### src/rtl/xvc_jtag_shift_engine.sv
// JTAG shift engine for the XVC "shift:"/"settck:" operations: streams TMS/TDI words
// out on TCK at a programmable rate and returns the captured TDO words.
module xvc_jtag_shift_engine #(
  parameter int WORD_W = 32,
  parameter int LEN_W  = 32,
  parameter int DIV_W  = 16
) (
  input  logic              clock,
  input  logic              reset,
  input  logic [DIV_W-1:0]  cfg_half_period,
  input  logic              cmd_valid,
  output logic              cmd_ready,
  input  logic [LEN_W-1:0]  cmd_nbits,
  input  logic              in_valid,
  output logic              in_ready,
  input  logic [WORD_W-1:0] in_tms,
  input  logic [WORD_W-1:0] in_tdi,
  output logic              out_valid,
  input  logic              out_ready,
  output logic [WORD_W-1:0] out_tdo,
  output logic              busy,
  output logic              jtag_tck,
  output logic              jtag_tms,
  output logic              jtag_tdi,
  input  logic              jtag_tdo
);

  localparam int IDX_W = (WORD_W > 1) ? $clog2(WORD_W) : 1;

  typedef enum logic [2:0] {IDLE, LOAD, LOW, HIGH, EMIT} state_t;

  state_t              state_reg, state_next;
  logic [LEN_W-1:0]    rem_reg, rem_next;
  logic [DIV_W-1:0]    half_reg, half_next;
  logic [DIV_W-1:0]    cnt_reg, cnt_next;
  logic [IDX_W-1:0]    idx_reg, idx_next;
  logic [IDX_W-1:0]    idx_inc;
  logic [WORD_W-1:0]   tms_word_reg, tms_word_next;
  logic [WORD_W-1:0]   tdi_word_reg, tdi_word_next;
  logic [WORD_W-1:0]   tdo_reg, tdo_next;
  logic                tck_reg, tck_next;
  logic                tms_reg, tms_next;
  logic                tdi_reg, tdi_next;
  logic                busy_reg, busy_next;

  assign idx_inc   = idx_reg + 1'b1;
  assign cmd_ready = (state_reg == IDLE);
  assign in_ready  = (state_reg == LOAD);
  assign out_valid = (state_reg == EMIT);
  assign out_tdo   = tdo_reg;
  assign busy      = busy_reg;
  assign jtag_tck  = tck_reg;
  assign jtag_tms  = tms_reg;
  assign jtag_tdi  = tdi_reg;

  always_comb begin
    state_next    = state_reg;
    rem_next      = rem_reg;
    half_next     = half_reg;
    cnt_next      = cnt_reg;
    idx_next      = idx_reg;
    tms_word_next = tms_word_reg;
    tdi_word_next = tdi_word_reg;
    tdo_next      = tdo_reg;
    tck_next      = tck_reg;
    tms_next      = tms_reg;
    tdi_next      = tdi_reg;
    busy_next     = busy_reg;

    case (state_reg)
      IDLE: begin
        // A zero-length shift is simply swallowed here.
        if (cmd_valid && (cmd_nbits != '0)) begin
          rem_next   = cmd_nbits;
          half_next  = cfg_half_period;
          busy_next  = 1'b1;
          tdo_next   = '0;
          state_next = LOAD;
        end
      end
      LOAD: begin
        if (in_valid) begin
          tms_word_next = in_tms;
          tdi_word_next = in_tdi;
          idx_next      = '0;
          cnt_next      = '0;
          tms_next      = in_tms[0];
          tdi_next      = in_tdi[0];
          state_next    = LOW;
        end
      end
      LOW: begin
        if (cnt_reg == half_reg) begin
          cnt_next          = '0;
          tck_next          = 1'b1;
          tdo_next[idx_reg] = jtag_tdo;
          state_next        = HIGH;
        end else begin
          cnt_next = cnt_reg + 1'b1;
        end
      end
      HIGH: begin
        if (cnt_reg == half_reg) begin
          cnt_next = '0;
          tck_next = 1'b0;
          rem_next = rem_reg - 1'b1;
          idx_next = idx_inc;
          if ((rem_reg == LEN_W'(1)) || (idx_reg == IDX_W'(WORD_W - 1))) begin
            state_next = EMIT;
          end else begin
            // New bit is presented on the falling TCK edge.
            tms_next   = tms_word_reg[idx_inc];
            tdi_next   = tdi_word_reg[idx_inc];
            state_next = LOW;
          end
        end else begin
          cnt_next = cnt_reg + 1'b1;
        end
      end
      EMIT: begin
        if (out_ready) begin
          if (rem_reg != '0) begin
            tdo_next   = '0;
            state_next = LOAD;
          end else begin
            busy_next  = 1'b0;
            state_next = IDLE;
          end
        end
      end
      default: state_next = IDLE;
    endcase
  end

  always_ff @(posedge clock) begin
    if (!reset) begin
      state_reg    <= IDLE;
      rem_reg      <= '0;
      half_reg     <= '0;
      cnt_reg      <= '0;
      idx_reg      <= '0;
      tms_word_reg <= '0;
      tdi_word_reg <= '0;
      tdo_reg      <= '0;
      tck_reg      <= 1'b0;
      tms_reg      <= 1'b0;
      tdi_reg      <= 1'b0;
      busy_reg     <= 1'b0;
    end else begin
      state_reg    <= state_next;
      rem_reg      <= rem_next;
      half_reg     <= half_next;
      cnt_reg      <= cnt_next;
      idx_reg      <= idx_next;
      tms_word_reg <= tms_word_next;
      tdi_word_reg <= tdi_word_next;
      tdo_reg      <= tdo_next;
      tck_reg      <= tck_next;
      tms_reg      <= tms_next;
      tdi_reg      <= tdi_next;
      busy_reg     <= busy_next;
    end
  end

endmodule

### config.mk
export PLATFORM = ihp-sg13g2
export DESIGN_NAME = xvc_jtag_shift_engine
export DESIGN_NICKNAME = d
export VERILOG_FILES = /design/src/rtl/xvc_jtag_shift_engine.sv
export SDC_FILE = /design/constraint.sdc
export NUM_CORES = 1
export LEC_CHECK = 0
export ABC_CLOCK_PERIOD_IN_PS = 1900
export BUFFER_PORTS_ARGS = -buffer_cell sg13g2_buf_4
export CAP_MARGIN = 5
export CORE_ASPECT_RATIO = 1.2
export CORE_MARGIN = 35
export CORE_UTILIZATION = 35
export DETAILED_ROUTE_END_ITERATION = 12
export PLACE_DENSITY_LB_ADDON = 0.08
export SLEW_MARGIN = 20
export SYNTH_ARGS = -nofsm -noshare
export SYNTH_HDL_FRONTEND = slang
export SYNTH_SLANG_ARGS = --single-unit
### constraint.sdc
create_clock -name clock -period 1.9 [get_ports clock]
set_input_delay 0.095 -clock clock [delete_from_list [all_inputs] [get_ports clock]]
set_output_delay 0.095 -clock clock [all_outputs]
set_load 0.01 [all_outputs]
==> results.yml, run 1 <==
synthesis:
  ys_seq_elements: 172
  synthTopCellsByArea: "dfrbpq_1 47%, nand2_1 7.3%, a21oi_1 6.3%, mux2_1 5.5%, nor2_1 4.7%"
  synth_cell_types: 36
  ys.flop_type: "dfrbpq_1"
  yosysSeqAreaShare_pct: 47.4
  netlist_instances: 1142
  synth.largest_area_cell: "dfrbpq_1"
  yosysWarnings: 1
  yosysMostFrequentCell: "nand2_1"
  synthTopCellsByCount: "179 x nand2_1, 172 x dfrbpq_1, 123 x a21oi_1"
  synthDominantCellAreaShare_pct: 47.4
  synth_area_mm2: 0.0178
  syn_area_per_cell_um2: 15.6
sta:
  layout_min_cycle_time_ns: 1.72
  worstMarginPinSlew_ns: 0.379
  max_freq_mhz: 580
  fin_crit_sh_pct: 90.8
  drv_fanout: 1
  finalSetupViolCount: 0
  rsz0062_at_grt: "false"
  tns_ns: 0
  clock_skew_ns: 0.00588
  hold_violations: 0
  relSlewSlack_pct: 84.9
  final-max-slew-violation-count: 0
power:
  power.switching_mw: 1.94
  ir_drop_v: 0.0137
  power.share.sequential_pct: 51.4
  swShare_pct: 19.0
  p_leak_nw: 1720
  p_int_mw: 8.27
  combPwrFrac_pct: 11.9
  pwr-share-clk_pct: 36.7
  power.density_mw_per_mm2: 415
detailed_routing:
  wl_per_cell_um: 26.3
  vias: 9101
  vias_per_cell: 5.46
  drt_first_iter_violations: 313
  wl_um: 43900
  drc_errors: 0
  drt_pass1_iterations: 4
  detail-route-antenna-nets: 0
flow_run:
  maxCapViolations: 0
die:
  num_tap_cells: 0
  fp.dieW_um: 276
  ioPinCount: 157
  coreArea_mm2: 0.0497
  fp.dieH_um: 317
  rows: 64
  die_area_mm2: 0.0874
  initial_core_util_pct: 35.8
worst_hold_path:
  min_to: "rem_reg[13]$_SDFFE_PN0P_"
  whs_path_depth: 4
  hold_class: "input pin to register"
  hp-start: "cmd_nbits[13]"
worst_setup_path:
  end_kind: "register"
  worstPathArrival_ns: 1.98
  crit_fanout: 8
  r2r_start: "state_reg[1]$_SDFFE_PN0P_"
  start_kind: "register"
  critPathKind: "register to register"
  r2r_end: "rem_reg[25]$_SDFFE_PN0P_"
  reg2reg_slack_ns: 0.18
  crit_required_ns: 2.16
  worst-r2r-cell-count: 7
clocking:
  cts-root-buf: "buf_8"
  cts_tree: "done"
  clk_pin_slew_ns: 0.03
  ctsLongestPathBuffers: 3
  clock_latency_ns: 0.38
  clock-sinks: 172
  htree_levels: 5
  numCtsBuffers: 49
final_layout:
  finalInstanceArea_mm2: 0.0246
  seq_area_mm2: 0.00843
  multiInputGateArea_mm2: 0.00821
  area_growth_pct: 38.5
  antennaDiodeCount: 0
  drive_gt1_share_pct: 15.2
  finalNetCount: 1775
  nFillCells: 2910
place:
  dp_hpwl_um: 35100
  place.gp.congestion: 0.528
  placed_area_mm2: 0.0215
  portBuffers: 156
global_routing:
  antenna_found_initial: 0
  globalRouteOverflowTotal: 0
  grt_pass1_vias: 9799
  grt_max_degree: 17
  grt_first_pass_wirelength_um: 67600
  grt_use_total_pct: 6.60
status:
  status: "finished, violations left"
  violations: "max-fanout violations"
-- routing by layer --
layer,routed length (µm),track usage [%]
Metal2,23200,15.6
Metal3,20300,11.1
Metal4,414,0.0478
Metal5,0,0
-- stage by stage --
step / setup WS, ns / utilization, % / total power, mW / instances / hold WS, ns
floorplan: 0.466 / - / 5.96 / 1313 / 0.201
global placement: 0.146 / 43.3 / 6.38 / 1512 / 0.266
detailed placement: 0.115 / 43.3 / 6.38 / 1512 / 0.265
CTS: 0.107 / 49.5 / 10.3 / 1666 / 0.00287
global route: 0.000497 / 49.5 / 10.6 / 1667 / 0.00941
finish: 0.175 / 49.5 / 10.2 / 1667 / 0.0118
-- power groups by stage --
stage | Clock [mW] | Combinational, mW | Sequential [mW]
floorplan | 0 | 0.698 | 5.26
global placement | 0 | 1.09 | 5.30
detailed placement | 0 | 1.09 | 5.30
CTS | 3.82 | 1.21 | 5.25
global route | 3.97 | 1.35 | 5.27
finish | 3.75 | 1.21 | 5.25
-- layout make-up --
| cell class | count | area share [%] |
|---|---|---|
| Sequential cell | 172 | 34.2 |
| Multi-Input combinational cell | 829 | 33.4 |
| Timing Repair Buffer | 390 | 20.0 |
| Clock buffer | 49 | 6.11 |
| Tie cell | 172 | 5.07 |
| Inverter | 43 | 0.951 |
| Clock inverter | 12 | 0.265 |
-- worst max-delay path by stage --
| stage | depth (start not counted) | to | from | slack (ns) |
|---|---|---|---|---|
| after global routing | 7 | rem_reg[24]$_SDFFE_PN0P_ | state_reg[1]$_SDFFE_PN0P_ | 0.0005 |
| after CTS | 8 | cnt_reg[14]$_SDFFE_PN0P_ | cnt_reg[12]$_SDFFE_PN0P_ | 0.11 |
| final | 7 | rem_reg[25]$_SDFFE_PN0P_ | state_reg[1]$_SDFFE_PN0P_ | 0.18 |
| after detailed placement | 8 | cnt_reg[10]$_SDFFE_PN0P_ | cnt_reg[12]$_SDFFE_PN0P_ | 0.12 |
| after global placement | 7 | rem_reg[30]$_SDFFE_PN0P_ | state_reg[1]$_SDFFE_PN0P_ | 0.15 |
| after floorplan | 10 | out_tdo[6]$_SDFFE_PN0P_ | cnt_reg[12]$_SDFFE_PN0P_ | 0.47 |
-- logic make-up after synthesis --
kind of cell / synth area share (%)
AO/OA/AOI/OAI: 14.3
buffers and inverters: 6.34
XOR/XNOR: 2.61
flip-flops: 47.4
AND/OR/NAND/NOR: 23.1
multiplexers: 6.16
other: 0.0408
-- what timing repair did --
action | 4_1_cts | 5_1_grt
gates resized for setup | 0 | 0
endpoints found under the setup margin | 0 | 13
setup buffers | 0 | 1
hold buffers | 93 | 0
hold endpoints to repair | 95 | 0
-- critical path, cell delays in order (launching register included) --
cell	delay, ns
dfrbpq_1	0.23
buf_1	0.16
nand2_1	0.24
nor2_1	0.37
buf_1	0.27
mux2_1	0.21
a22oi_1	0.10
nor2_1	0.05
-- placed cells by master, fill, tap and decap left out, types with 36 or more instances in the layout --
cell,count
nand2_1,179
and2_1,41
buf_1,117
dlygate4sd3_1,93
o21ai_1,69
a21oi_1,123
nor3_1,36
dfrbpq_1,172
buf_8,38
tiehi,172
mux2_1,54
nor2_1,114
buf_4,157
inv_1,55
No activity file was read; power rests on OpenSTA's default activity.
==> run 2: changes to the inputs <==
--- a/config.mk
+++ b/config.mk
@@ -5,11 +5,10 @@
 export SDC_FILE = /design/constraint.sdc
 export NUM_CORES = 1
 export LEC_CHECK = 0
-export ABC_CLOCK_PERIOD_IN_PS = 1900
+export ABC_CLOCK_PERIOD_IN_PS = 1530
 export BUFFER_PORTS_ARGS = -buffer_cell sg13g2_buf_4
 export CAP_MARGIN = 5
 export CORE_ASPECT_RATIO = 1.2
-export CORE_MARGIN = 35
 export CORE_UTILIZATION = 35
 export DETAILED_ROUTE_END_ITERATION = 12
 export PLACE_DENSITY_LB_ADDON = 0.08
==> constraint.sdc (replaced) <==
create_clock -name clock -period 1.53 [get_ports clock]
set_input_delay 0.0765 -clock clock [delete_from_list [all_inputs] [get_ports clock]]
set_output_delay 0.0765 -clock clock [all_outputs]
set_load 0.01 [all_outputs]
==> run 2 against run 1 <==
Effect of this change:
- the run ends with max-fanout violations, negative setup slack unresolved
- global-route usage rose by 1.6 points
- final cell count increased by 6.3%
- register-to-register slack lost 0.26 ns
- sequential power rose by 24%
- sequential cell count stayed put
- worst setup slack lost 0.26 ns
- first-iteration DRC count increased by 43%
- fmax increased by 6.8%
- combinational power is 55% higher
- clock power rose by 24%
- highest routed layer is now Metal5
==> results.yml, run 2 (same netlist as run 1, synthesis figures left out) <==
status:
  status: "finished, violations left"
  violations: "max-fanout violations, negative setup slack"
final_layout:
  antennaDiodeCount: 0
  area_growth_pct: 48.3
  final_common_cell: "nand2_1"
  stdcell_count: 1772
  finalNetCount: 1880
  layout_common_cells: "174 x nand2_1, 172 x tiehi, 171 x dfrbpq_1, 161 x buf_1, 160 x buf_4"
  seq_area_mm2: 0.00843
  nFillCells: 2808
  multiInputGateArea_mm2: 0.00842
  finalInstanceArea_mm2: 0.0264
  drive_gt1_share_pct: 19.2
sta:
  holdWs_ns: 0.0257
  finalSetupViolCount: 58
  finalWorstSetupSlack_ns: -0.0848
  max_freq_mhz: 619
  clock_skew_ns: 0.0101
  final-max-slew-violation-count: 0
  relSlewSlack_pct: 90.8
  rsz0062_at_grt: "true"
  hold_violations: 0
  drv_fanout: 1
  fin_crit_sh_pct: 106
  tns_ns: -1.93
  worstMarginPinSlew_ns: 0.231
  layout_min_cycle_time_ns: 1.61
detailed_routing:
  vias_per_cell: 5.33
  drt_first_iter_violations: 449
  vias: 9450
  drc_errors: 0
  detail-route-antenna-nets: 0
  drt_pass1_iterations: 4
  wl_um: 42200
  wl_per_cell_um: 23.8
place:
  dpl_worst_slack_ns: -0.194
  placed_area_mm2: 0.0224
  dp_hpwl_um: 32600
  portBuffers: 156
  place.gp.congestion: 0.517
  dp_cells: 1593
worst_setup_path:
  crit_required_ns: 1.76
  path_common_cell: "buf_8"
  crit_buf_inv: 5
  end_kind: "register"
  start_kind: "register"
  crit_path_max_incr_delay_ns: 0.18
  worstPathArrival_ns: 1.85
  critPathSlowestCell: "dfrbpq_1"
  crit_fanout: 8
  critical_path.top_delay_family: "buffers and inverters"
  critPathKind: "register to register"
  reg2reg_slack_ns: -0.08
  worstPathCellList: "xor2_1 -> nor4_2 -> nand4_1 -> buf_2 -> buf_8 -> o21ai_1 -> buf_8 -> buf_16 -> buf_1 -> nand2_2 -> a221oi_1"
die:
  num_tap_cells: 0
  rows: 64
  initial_core_util_pct: 35.8
  fp.dieH_um: 282
  die_area_mm2: 0.0678
  fp.dieW_um: 241
  coreArea_mm2: 0.0497
  ioPinCount: 157
power:
  p_leak_nw: 1650
  ir_drop_v: 0.0108
  power.density_mw_per_mm2: 495
clocking:
  clock-sinks: 172
  htree_levels: 5
  numCtsBuffers: 49
  clock_latency_ns: 0.38
  cts-root-buf: "buf_8"
  cts_tree: "done"
  ctsLongestPathBuffers: 3
  clk_pin_slew_ns: 0.03
global_routing:
  grt_max_degree: 17
  grt_first_pass_wirelength_um: 65000
  grt_pass1_vias: 9851
  globalRouteOverflowTotal: 0
  grt_use_total_pct: 8.17
  antenna_found_initial: 0
flow_run:
  maxCapViolations: 0
worst_hold_path:
  hold_class: "input pin to register"
-- run 2: path summary, 6_finish.rpt --
kind | from | end | depth (start not counted)
hold / removal | cmd_nbits[11] | rem_reg[11]$_SDFFE_PN0P_ | 4
hold reg to reg | tdi_word_reg[20]$_SDFFE_PN0P_ | tdi_word_reg[20]$_SDFFE_PN0P_ | 2
setup / recovery | cnt_reg[14]$_SDFFE_PN0P_ | rem_reg[5]$_SDFFE_PN0P_ | 11
setup reg to reg | cnt_reg[14]$_SDFFE_PN0P_ | rem_reg[5]$_SDFFE_PN0P_ | 11
-- run 2: final cells by class --
class / instances / share of cell area, %
Tie cell: 172 / 4.74
Sequential cell: 172 / 32.0
Clock inverter: 12 / 0.248
Multi-Input combinational cell: 829 / 31.9
Clock buffer: 49 / 5.71
Inverter: 43 / 0.888
Timing Repair Buffer: 495 / 24.5
-- run 2: repair_timing --
action	CTS	global route
setup buffers	3	14
resized for setup	19	54
hold buffers	101	2
hold endpoints to repair	103	2
endpoints found under the setup margin	73	106
pin swaps	36	37
-- run 2: worst min-delay path, stage by stage --
cell and delay, ns:
buf_4 0.06, a21o_1 0.10, a22oi_1 0.09, nor2_1 0.04
-- run 2: report_power, final --
group / switching, mW / internal [mW]
Clock: 1.53 / 3.13
Sequential: 0.0983 / 6.41
Combinational: 0.867 / 1.02
-- run 2: layer usage --
metal / vias to the layer above / wire, µm / GRT usage, %
Metal1: 5138 / - / -
Metal2: 4204 / 23700 / 20.9
Metal4: 3 / 469 / 0
Metal3: 105 / 18000 / 12.6
Metal5: - / 9 / 0
-- run 2: metrics by stage --
step,util (%),power (mW)
2_1_floorplan,-,7.40
3_3_place_gp,45.2,8.09
3_5_place_dp,45.2,8.10
4_1_cts,51.9,13.0
5_1_grt,53.0,13.6
6_report,53.0,13.0
==> run 3: changes to the inputs <==
--- a/config.mk
+++ b/config.mk
@@ -8,7 +8,7 @@
 export ABC_CLOCK_PERIOD_IN_PS = 1530
 export BUFFER_PORTS_ARGS = -buffer_cell sg13g2_buf_4
 export CAP_MARGIN = 5
-export CORE_ASPECT_RATIO = 1.2
+export CORE_ASPECT_RATIO = 0.6
 export CORE_UTILIZATION = 35
 export DETAILED_ROUTE_END_ITERATION = 12
 export PLACE_DENSITY_LB_ADDON = 0.08
==> constraint.sdc (replaced) <==
create_clock -name clock -period 1.53 [get_ports clock]
set_input_delay 0.306 -clock clock [delete_from_list [all_inputs] [get_ports clock]]
set_output_delay 0.306 -clock clock [all_outputs]
set_load 0.01 [all_outputs]
==> run 3 against run 2 <==
Effect of this change:
- the flow still finishes with violations (max-fanout violations, negative setup slack)
- highest routed layer is now Metal4
- combinational power fell by 2%
- fmax fell by 0.67%
- total power is 14% higher
- sequential power barely moved
- non-clock buffer count shrank 56
- hold slack improved by 0.15 ns
- first-iteration DRC count down 35%
- global-route usage grew 0.17 points
- sequential share of layout area is 0.69 points higher
- via count shrank 2.6%
- clock skew fell by 0.0024 ns
- critical path depth increased by 1
==> results.yml, run 3 (same netlist as run 1, synthesis figures left out) <==
final_layout:
  finalNetCount: 1824
  fin_util_pct: 52.3
  antennaDiodeCount: 0
  nFillCells: 2887
  final_common_cell: "buf_1"
  area_growth_pct: 45.3
  layout_common_cells: "193 x buf_1, 173 x nand2_1, 172 x tiehi, 169 x buf_4, 166 x dfrbpq_1"
  stdcell_count: 1716
  multiInputGateArea_mm2: 0.00836
  drive_gt1_share_pct: 20.3
  seq_area_mm2: 0.00844
clocking:
  clock-sinks: 172
  cts-root-buf: "buf_16"
  cts_tree: "done"
  clock_latency_ns: 0.30
  numCtsBuffers: 49
  clk_pin_slew_ns: 0.02
  ctsLongestPathBuffers: 3
  htree_levels: 5
worst_hold_path:
  whs_path_depth: 3
  hold_class: "input pin to register"
detailed_routing:
  wl_metal4_um: 364
  wl_per_cell_um: 25.0
  drc_errors: 0
  detail-route-antenna-nets: 0
  route.metal3.wl_um: 21900
  vias_per_cell: 5.36
  drt_first_iter_violations: 293
  wirelength_metal2_um: 20700
  vias: 9203
  top_layer: "Metal4"
  drt_pass1_iterations: 4
  wl_um: 43000
sta:
  rsz0062_at_grt: "true"
  fin_crit_sh_pct: 106
  finalSetupViolCount: 64
  worstMarginPinSlew_ns: 0.263
  finalWorstSetupSlack_ns: -0.0957
  max_freq_mhz: 615
  clock_skew_ns: 0.00775
  hold_violations: 0
  drv_fanout: 1
  layout_min_cycle_time_ns: 1.63
  relSlewSlack_pct: 89.5
  final-max-slew-violation-count: 0
die:
  num_tap_cells: 0
  initial_core_util_pct: 36.0
  fp.dieW_um: 326
  die_area_mm2: 0.0683
  rows: 45
  ioPinCount: 157
  fp.dieH_um: 210
  coreArea_mm2: 0.0494
global_routing:
  grt_pass1_vias: 10200
  globalRouteOverflowTotal: 0
  grt_use_total_pct: 8.34
  grt_max_degree: 17
  grt_first_pass_wirelength_um: 67100
  antenna_found_initial: 0
place:
  portBuffers: 156
  dp_cells: 1637
  dpl_worst_slack_ns: -0.269
  place.gp.congestion: 0.502
  dp_hpwl_um: 34600
worst_setup_path:
  end_kind: "register"
  worst-r2r-cell-count: 12
  crit_required_ns: 1.71
  crit_fanout: 7
  critPathKind: "register to register"
  start_kind: "register"
  worstPathArrival_ns: 1.80
power:
  p_leak_nw: 1650
  combPwrFrac_pct: 12.4
  power.switching_mw: 2.80
  p_int_mw: 12.0
  power.share.sequential_pct: 43.9
  power.density_mw_per_mm2: 575
  total_power_mw: 14.8
  ir_drop_v: 0.0125
  swShare_pct: 18.9
  pwr-share-clk_pct: 43.7
status:
  status: "finished, violations left"
  violations: "max-fanout violations, negative setup slack"
flow_run:
  maxCapViolations: 0
[run 3: path summary, 6_finish.rpt]
check                           startpoint                      endpoint  slack, ns
setup / recovery  cnt_reg[12]$_SDFFE_PN0P_      out_tdo[20]$_SDFFE_PN0P_       -0.1
hold / removal                   in_tms[7]  tms_word_reg[7]$_SDFFE_PN0P_       0.18
setup reg to reg  cnt_reg[12]$_SDFFE_PN0P_      out_tdo[20]$_SDFFE_PN0P_       -0.1
hold reg to reg   rem_reg[22]$_SDFFE_PN0P_      rem_reg[22]$_SDFFE_PN0P_       0.29
[run 3: timing repair]
action                                  CTS  global route
setup buffers                             8            10
gates resized for setup                  24            50
hold endpoints to repair                  0             0
hold buffers                              0             0
endpoints found under the setup margin   70           137
pin swaps                                20            54
[run 3: routing by layer]
layer | global-route usage, % | up-vias
Metal1 | - | 5025
Metal2 | 17.7 | 4100
Metal3 | 15.7 | 78
Metal4 | 0 | 0
Metal5 | 0 | -
[run 3: layout make-up]
type	instances	share of cell area, %
inverters	43	0.907
multi-input cells	829	32.4
flip-flops and latches	172	32.7
repair buffers	439	20.3
clock inverters	12	0.253
tie cells	172	4.83
clock buffers	49	8.61
[run 3: power by group through the flow]
stage	Clock (mW)	Sequential (mW)	Combinational (mW)
floorplan	0	6.53	0.867
global placement	0	6.55	1.60
detailed placement	0	6.56	1.60
CTS	6.57	6.52	1.69
global route	6.77	6.53	2.01
finish	6.49	6.51	1.84
[run 3: per-stage QoR]
stage	hold WS [ns]	TNS, ns	area, µm²
2_1_floorplan	0.267	0	19000
5_1_grt	0.130	-11.53	25800
3_3_place_gp	0.281	-19.53	22800
4_1_cts	0.129	-1.87	25300
3_5_place_dp	0.283	-18.49	22800
6_report	0.178	-3.22	25800
[run 3: worst max-delay path, cell delays in order, from the launching register on]
cell and delay [ns]:
dfrbpq_1 0.18, xor2_1 0.14, nor4_2 0.16, nand4_1 0.17, buf_4 0.13, buf_1 0.08, buf_8 0.08, nor4_2 0.12
buf_4 0.17, buf_2 0.09, mux2_1 0.10, a21oi_2 0.04, nor2_2 0.05
